[config.mk]
export PLATFORM = asap7
export DESIGN_NAME = mm_burst_reader
export DESIGN_NICKNAME = d
export VERILOG_FILES = /design/src/rtl/mm_burst_reader.sv
export SDC_FILE = /design/constraint.sdc
export NUM_CORES = 1
export LEC_CHECK = 0
export BUFFER_PORTS_ARGS = -buffer_cell BUFx2_ASAP7_75t_R
export CORE_MARGIN = 2
export CORE_UTILIZATION = 61
export CORNER = WC
export DETAILED_ROUTE_END_ITERATION = 10
export GPL_ROUTABILITY_DRIVEN = 0
export PLACE_DENSITY = 0.85
export SLEW_MARGIN = 20
export SYNTH_ARGS = -nofsm -noshare
export SYNTH_HDL_FRONTEND = slang
export SYNTH_SLANG_ARGS = --single-unit
[constraint.sdc]
# times in ps, capacitances in fF
create_clock -name clk -period 1175 [get_ports clk]
set_clock_uncertainty 5 [all_clocks]
set_input_delay 0 -clock clk [delete_from_list [all_inputs] [get_ports clk]]
set_output_delay 0 -clock clk [all_outputs]
set_load 1 [all_outputs]
[src/rtl/mm_burst_reader.sv]
// Avalon-MM burst read master: streams the byte window [pkt_begin, pkt_end) into a FIFO.
// Optional macro BURST_4K_SPLIT_EN keeps every burst inside a single 4 KiB page.
module mm_burst_reader #(
    parameter int DATA_W       = 32,
    parameter int ADDR_W       = 32,
    parameter int MAX_BURST    = 16,
    parameter int BURSTCOUNT_W = 16,
    parameter int FIFO_DEPTH   = 512,
    parameter int USEDW_W      = 9
) (
    input  logic                    clk,
    input  logic                    reset,
    input  logic                    start,
    input  logic [31:0]             control,
    input  logic [ADDR_W-1:0]       pkt_begin,
    input  logic [ADDR_W-1:0]       pkt_end,
    input  logic [USEDW_W-1:0]      fifo_usedw,
    output logic [DATA_W-1:0]       fifo_data,
    output logic                    fifo_wr,
    output logic                    rdy,
    output logic [ADDR_W-1:0]       address,
    output logic                    read,
    output logic [BURSTCOUNT_W-1:0] burstcount,
    input  logic                    waitrequest,
    input  logic [DATA_W-1:0]       readdata,
    input  logic                    readdatavalid,
    output logic [ADDR_W-1:0]       words_done
);

    localparam int BYTES = DATA_W / 8;
    localparam int SHIFT = $clog2(BYTES);
    localparam logic [ADDR_W-1:0] ALIGN_MASK = ~ADDR_W'(BYTES - 1);
    localparam logic [ADDR_W-1:0] MAX_LEN    = ADDR_W'(MAX_BURST);

    localparam logic [2:0] S_IDLE  = 3'd0;
    localparam logic [2:0] S_CALC  = 3'd1;
    localparam logic [2:0] S_ISSUE = 3'd2;
    localparam logic [2:0] S_DATA  = 3'd3;
    localparam logic [2:0] S_DONE  = 3'd4;

    logic [2:0]              state_q, state_d;
    logic                    rdy_q, rdy_d;
    logic                    read_q, read_d;
    logic [ADDR_W-1:0]       address_q, address_d;
    logic [BURSTCOUNT_W-1:0] burstcount_q, burstcount_d;
    logic [DATA_W-1:0]       fifo_data_q, fifo_data_d;
    logic                    fifo_wr_q, fifo_wr_d;
    logic [ADDR_W-1:0]       words_done_q, words_done_d;
    logic [ADDR_W-1:0]       begin_q, begin_d;
    logic [ADDR_W-1:0]       end_q, end_d;
    logic [31:0]             control_q, control_d;
    logic [ADDR_W-1:0]       remaining_q, remaining_d;
    logic [ADDR_W-1:0]       cur_addr_q, cur_addr_d;
    logic [BURSTCOUNT_W-1:0] beat_q, beat_d;

    logic [ADDR_W:0]   span;
    logic [ADDR_W-1:0] total;
    logic [ADDR_W-1:0] len;
    logic [ADDR_W-1:0] done_len;
    logic              credit_ok;
    int                free_words;
    logic              ctrl_unused;

    assign ctrl_unused = ^control_q;

    // Round the byte span up to whole words; only meaningful when end_q > begin_q.
    assign span     = {1'b0, end_q} - {1'b0, begin_q} + (ADDR_W + 1)'(BYTES - 1);
    assign total    = ADDR_W'(span >> SHIFT);
    assign done_len = ADDR_W'(burstcount_q);

`ifdef BURST_4K_SPLIT_EN
    logic [12:0]       page_bytes;
    logic [ADDR_W-1:0] page_words;
    assign page_bytes = 13'h1000 - {1'b0, cur_addr_q[11:0]};
    assign page_words = ADDR_W'(page_bytes >> SHIFT);
`endif

    always_comb begin
        len = (remaining_q > MAX_LEN) ? MAX_LEN : remaining_q;
`ifdef BURST_4K_SPLIT_EN
        if (page_words < len) len = page_words;
`endif
    end

    // A write landing this cycle already consumes one slot the usedw count does not show yet.
    always_comb begin
        free_words = FIFO_DEPTH - int'(fifo_usedw) - int'(fifo_wr_q);
        credit_ok  = free_words >= int'(len);
    end

    always_comb begin
        // NOTE: every _d starts from its _q (or its idle value) so no path leaves a latch.
        state_d      = state_q;
        read_d       = read_q;
        address_d    = address_q;
        burstcount_d = burstcount_q;
        fifo_data_d  = fifo_data_q;
        fifo_wr_d    = 1'b0;
        words_done_d = words_done_q;
        begin_d      = begin_q;
        end_d        = end_q;
        control_d    = control_q;
        remaining_d  = remaining_q;
        cur_addr_d   = cur_addr_q;
        beat_d       = beat_q;

        case (state_q)
            S_IDLE: begin
                if (start && rdy_q) begin
                    begin_d      = pkt_begin & ALIGN_MASK;
                    end_d        = pkt_end;
                    control_d    = control;
                    words_done_d = '0;
                    state_d      = S_CALC;
                end
            end
            S_CALC: begin
                if (end_q > begin_q) begin
                    remaining_d = total;
                    cur_addr_d  = begin_q;
                    state_d     = S_ISSUE;
                end else begin
                    remaining_d = '0;
                    state_d     = S_DONE;
                end
            end
            S_ISSUE: begin
                if (!read_q) begin
                    if (credit_ok) begin
                        read_d       = 1'b1;
                        address_d    = cur_addr_q;
                        burstcount_d = BURSTCOUNT_W'(len);
                    end
                end else if (!waitrequest) begin
                    read_d  = 1'b0;
                    beat_d  = '0;
                    state_d = S_DATA;
                end
            end
            S_DATA: begin
                if (readdatavalid) begin
                    fifo_data_d  = readdata;
                    fifo_wr_d    = 1'b1;
                    words_done_d = words_done_q + 1'b1;
                    beat_d       = beat_q + 1'b1;
                    if (beat_d == burstcount_q) begin
                        remaining_d = remaining_q - done_len;
                        cur_addr_d  = cur_addr_q + (done_len << SHIFT);
                        state_d     = (remaining_d != '0) ? S_ISSUE : S_DONE;
                    end
                end
            end
            S_DONE:  state_d = S_IDLE;
            default: state_d = S_IDLE;
        endcase

        rdy_d = (state_d == S_IDLE);
    end

    always_ff @(posedge clk) begin
        if (!reset) begin
            state_q      <= S_IDLE;
            rdy_q        <= 1'b0;
            read_q       <= 1'b0;
            address_q    <= '0;
            burstcount_q <= '0;
            fifo_data_q  <= '0;
            fifo_wr_q    <= 1'b0;
            words_done_q <= '0;
            begin_q      <= '0;
            end_q        <= '0;
            control_q    <= '0;
            remaining_q  <= '0;
            cur_addr_q   <= '0;
            beat_q       <= '0;
        end else begin
            // NOTE: non-blocking so every register samples the same pre-edge values.
            state_q      <= state_d;
            rdy_q        <= rdy_d;
            read_q       <= read_d;
            address_q    <= address_d;
            burstcount_q <= burstcount_d;
            fifo_data_q  <= fifo_data_d;
            fifo_wr_q    <= fifo_wr_d;
            words_done_q <= words_done_d;
            begin_q      <= begin_d;
            end_q        <= end_d;
            control_q    <= control_d;
            remaining_q  <= remaining_d;
            cur_addr_q   <= cur_addr_d;
            beat_q       <= beat_d;
        end
    end

    assign rdy        = rdy_q;
    assign read       = read_q;
    assign address    = address_q;
    assign burstcount = burstcount_q;
    assign fifo_data  = fifo_data_q;
    assign fifo_wr    = fifo_wr_q;
    assign words_done = words_done_q;

endmodule

==> qor.yml <==
status:
  status: "completed"
timing:
  timing.fmax_mhz: 1060
  slew_headroom_pct: 21.4
  fin_crit_ps: 941
  rsz0062_at_grt: "no"
  slew_violations: 0
  hold_viol: 0
  final-setup-viol-count: 0
  layout_worst_path_cycle_share_pct: 80.1
  worstMarginPinSlew_ps: 251
  setup_tns_ps: 0
critical_path:
  startpoint: "beat_q[0]$_SDFFE_PN0P_"
  required_ps: 1300
  startpoint_type: "flop"
  arrival_ps: 1065
  reg2reg_from: "beat_q[0]$_SDFFE_PN0P_"
  reg2reg_depth: 9
  rrSetupSlack_ps: 234
  worstPathMaxFanout: 41
  criticalPathCategory: "reg2reg"
  r2r-end: "remaining_q[15]$_SDFFE_PN0P_"
  endpoint: "remaining_q[15]$_SDFFE_PN0P_"
  critPathCaptureType: "flop"
route:
  drcViolationCount: 0
  via_per_inst: 7.80
  vias: 21343
  firstDrtPassIters: 4
  wl_um: 6770
  wire_per_inst_um: 2.47
  antenna_left: 0
  drt-initial-drc-count: 611
finish:
  regArea_um2: 71.4
  design_area_um2: 292
  area_growth_pct: 19.0
  final_cell_mix: "717 x BUFx2, 245 x DFFHQNx1, 244 x INVx1"
  fin_nets: 2731
  multiInputGateArea_um2: 143
  antenna_cells: 0
  final-instance-count-excl-fill: 2738
  final_common_cell: "BUFx2"
  num-fill-cells: 1649
  drive_gt1_share_pct: 51.5
flow_run:
  drv_cap: 0
cts:
  ctsResizeCount: 0
  clk_latency_ps: 162
  clk_pin_slew_ps: 24
  cts_tree: "done"
  hold_buffers: 449
  cts_setup_buffers: 0
  numCtsBuffers: 31
  cts_max_level: 1
  clk_path_buf_depth: 3
  clock-sinks: 245
  cts_root_buf: "BUFx4"
pwr:
  ir_drop_mv: 1.60
  p_per_area_mw_per_mm2: 2750
  power.leakage_nw: 4060
  total_power_uw: 802
floorplan:
  num_rows: 73
  core-area_um2: 394
  die_h_um: 24.1
  die_w_um: 24.1
  ios: 257
  initial_core_util_pct: 62.3
  die_area_um2: 578
min_path:
  hold_class: "in2reg"
yosys:
  ys_types: 40
  syn_inst: 2073
  ys_seq_area_share_pct: 29.1
  synth.cell_area_um2: 245
  yosys_register_bits: 245
  synth_warnings: 1
  syn_area_per_cell_um2: 0.118
placed_design:
  dpl_cell_area_um2: 247
  place_inst: 2182
  portBuffers: 209
  dp_hpwl_um: 4050
global_route:
  overflow: 0
  grt_pass1_vias: 19290
  grt_pass1_wl_um: 9900
  grt_max_degree: 97
  track_usage_pct: 12.9
## power by group
group,switching [mW],internal (mW)
Clock,0.0751,0.0933
Sequential,0.0261,0.222
Combinational,0.179,0.203
Total,0.280,0.518
## worst max-delay path: stages (launching register included)
cell	delay (ps)
DFFHQNx1	118
OR5x1	107
OR4x1	116
OR5x1	93
OA22x2	44
OR5x1	102
AO21x2	106
BUFx3	104
NAND2x1	47
AND3x1	45
## final cells by class
| cell class | count | area share [%] |
|---|---|---|
| repair buffers | 726 | 18.4 |
| clock buffers | 49 | 2.55 |
| flip-flops and latches | 245 | 24.5 |
| well taps | 146 | 1.46 |
| tie cells | 13 | 0.195 |
| multi-input cells | 1311 | 49.1 |
| clock inverters | 4 | 0.115 |
| inverters | 244 | 3.66 |
## sequential cells by signal (all words and copies together), names as in the netlist
name and count:
beat_q 16, burstcount 5, fifo_data 32, rdy 1, words_done 32, state_q 3
address 30, read 1, cur_addr_q 30, remaining_q 32, end_q 32, begin_q 30
fifo_wr 1
## Yosys cell counts, drive strengths merged
cell / n / area [µm²]
FA: 17 / 3.47
OA211: 171 / 19.9
AOI221: 2 / 0.408
AO31: 7 / 1.63
BUF: 272 / 19.9
AND4: 37 / 3.78
OA33: 1 / 0.146
INV: 244 / 10.7
MAJ: 12 / 1.57
AO211: 5 / 1.17
NAND2: 192 / 16.8
AOI211: 3 / 0.525
XNOR2: 103 / 16.6
AO22: 12 / 1.57
AND3: 84 / 7.35
NOR3: 15 / 2.41
OA221: 1 / 0.233
OR4: 27 / 2.76
NAND3: 7 / 1.12
OA22: 5 / 0.729
AO21: 97 / 8.49
AND5: 21 / 2.45
AND2: 105 / 9.19
NOR2: 52 / 4.55
TIELO: 1 / 0.0437
OR2: 68 / 5.95
XOR2: 15 / 2.41
OR3: 65 / 5.69
AOI21: 23 / 2.68
AO32: 20 / 2.33
OA31: 3 / 0.656
AOI22: 4 / 0.583
OA21: 63 / 6.43
OAI22: 7 / 1.02
OAI21: 24 / 2.80
OR5: 14 / 1.63
AO221: 29 / 4.23
DFFHQN: 245 / 71.4
## layer usage
metal | track usage (%) | vias to the layer above | wire [µm]
M1 | - | 7883 | -
M2 | 25.2 | 11212 | 2020
M3 | 28.7 | 1882 | 3540
M4 | 3.28 | 362 | 804
M5 | 5.08 | 4 | 410
M6 | 0 | 0 | 1
M7 | 0 | - | 0
## metrics by stage
step	setup WS (ps)	utilization, %	hold slack (ps)
after global placement	263	62.6	50.7
after floorplan	363	-	36.6
after global routing	219	74.1	-0.129
final	234	74.1	8.07
after CTS	256	73.0	-42.0
after detailed placement	271	62.7	51.1
## logic make-up (layout without fill, tap and decap cells)
family / Yosys count / after routing / synth area share (%)
AO/OA/AOI/OAI: 477 / 477 / 22.7
XOR/XNOR: 118 / 118 / 7.73
adder cells (fa/ha/maj): 29 / 29 / 2.06
buffers and inverters: 516 / 1023 / 12.4
flip-flops: 245 / 245 / 29.1
other: 1 / 13 / 0.0178
AND/OR/NAND/NOR: 687 / 687 / 26.0
## worst min-delay path by stage
stage,startpoint,to,slack (ps),cells after the start
2_1_floorplan,readdatavalid,beat_q[11]$_SDFFE_PN0P_,37,2
4_1_cts,pkt_end[22],end_q[22]$_SDFFE_PN0P_,-42,5
3_5_place_dp,pkt_end[8],end_q[8]$_SDFFE_PN0P_,51,2
3_3_place_gp,pkt_end[8],end_q[8]$_SDFFE_PN0P_,51,2
6_report,readdata[25],fifo_data[25]$_SDFFE_PN0P_,8,7
5_1_grt,readdata[31],fifo_data[31]$_SDFFE_PN0P_,-0.1,7
Power figures use the tool's default switching activity.
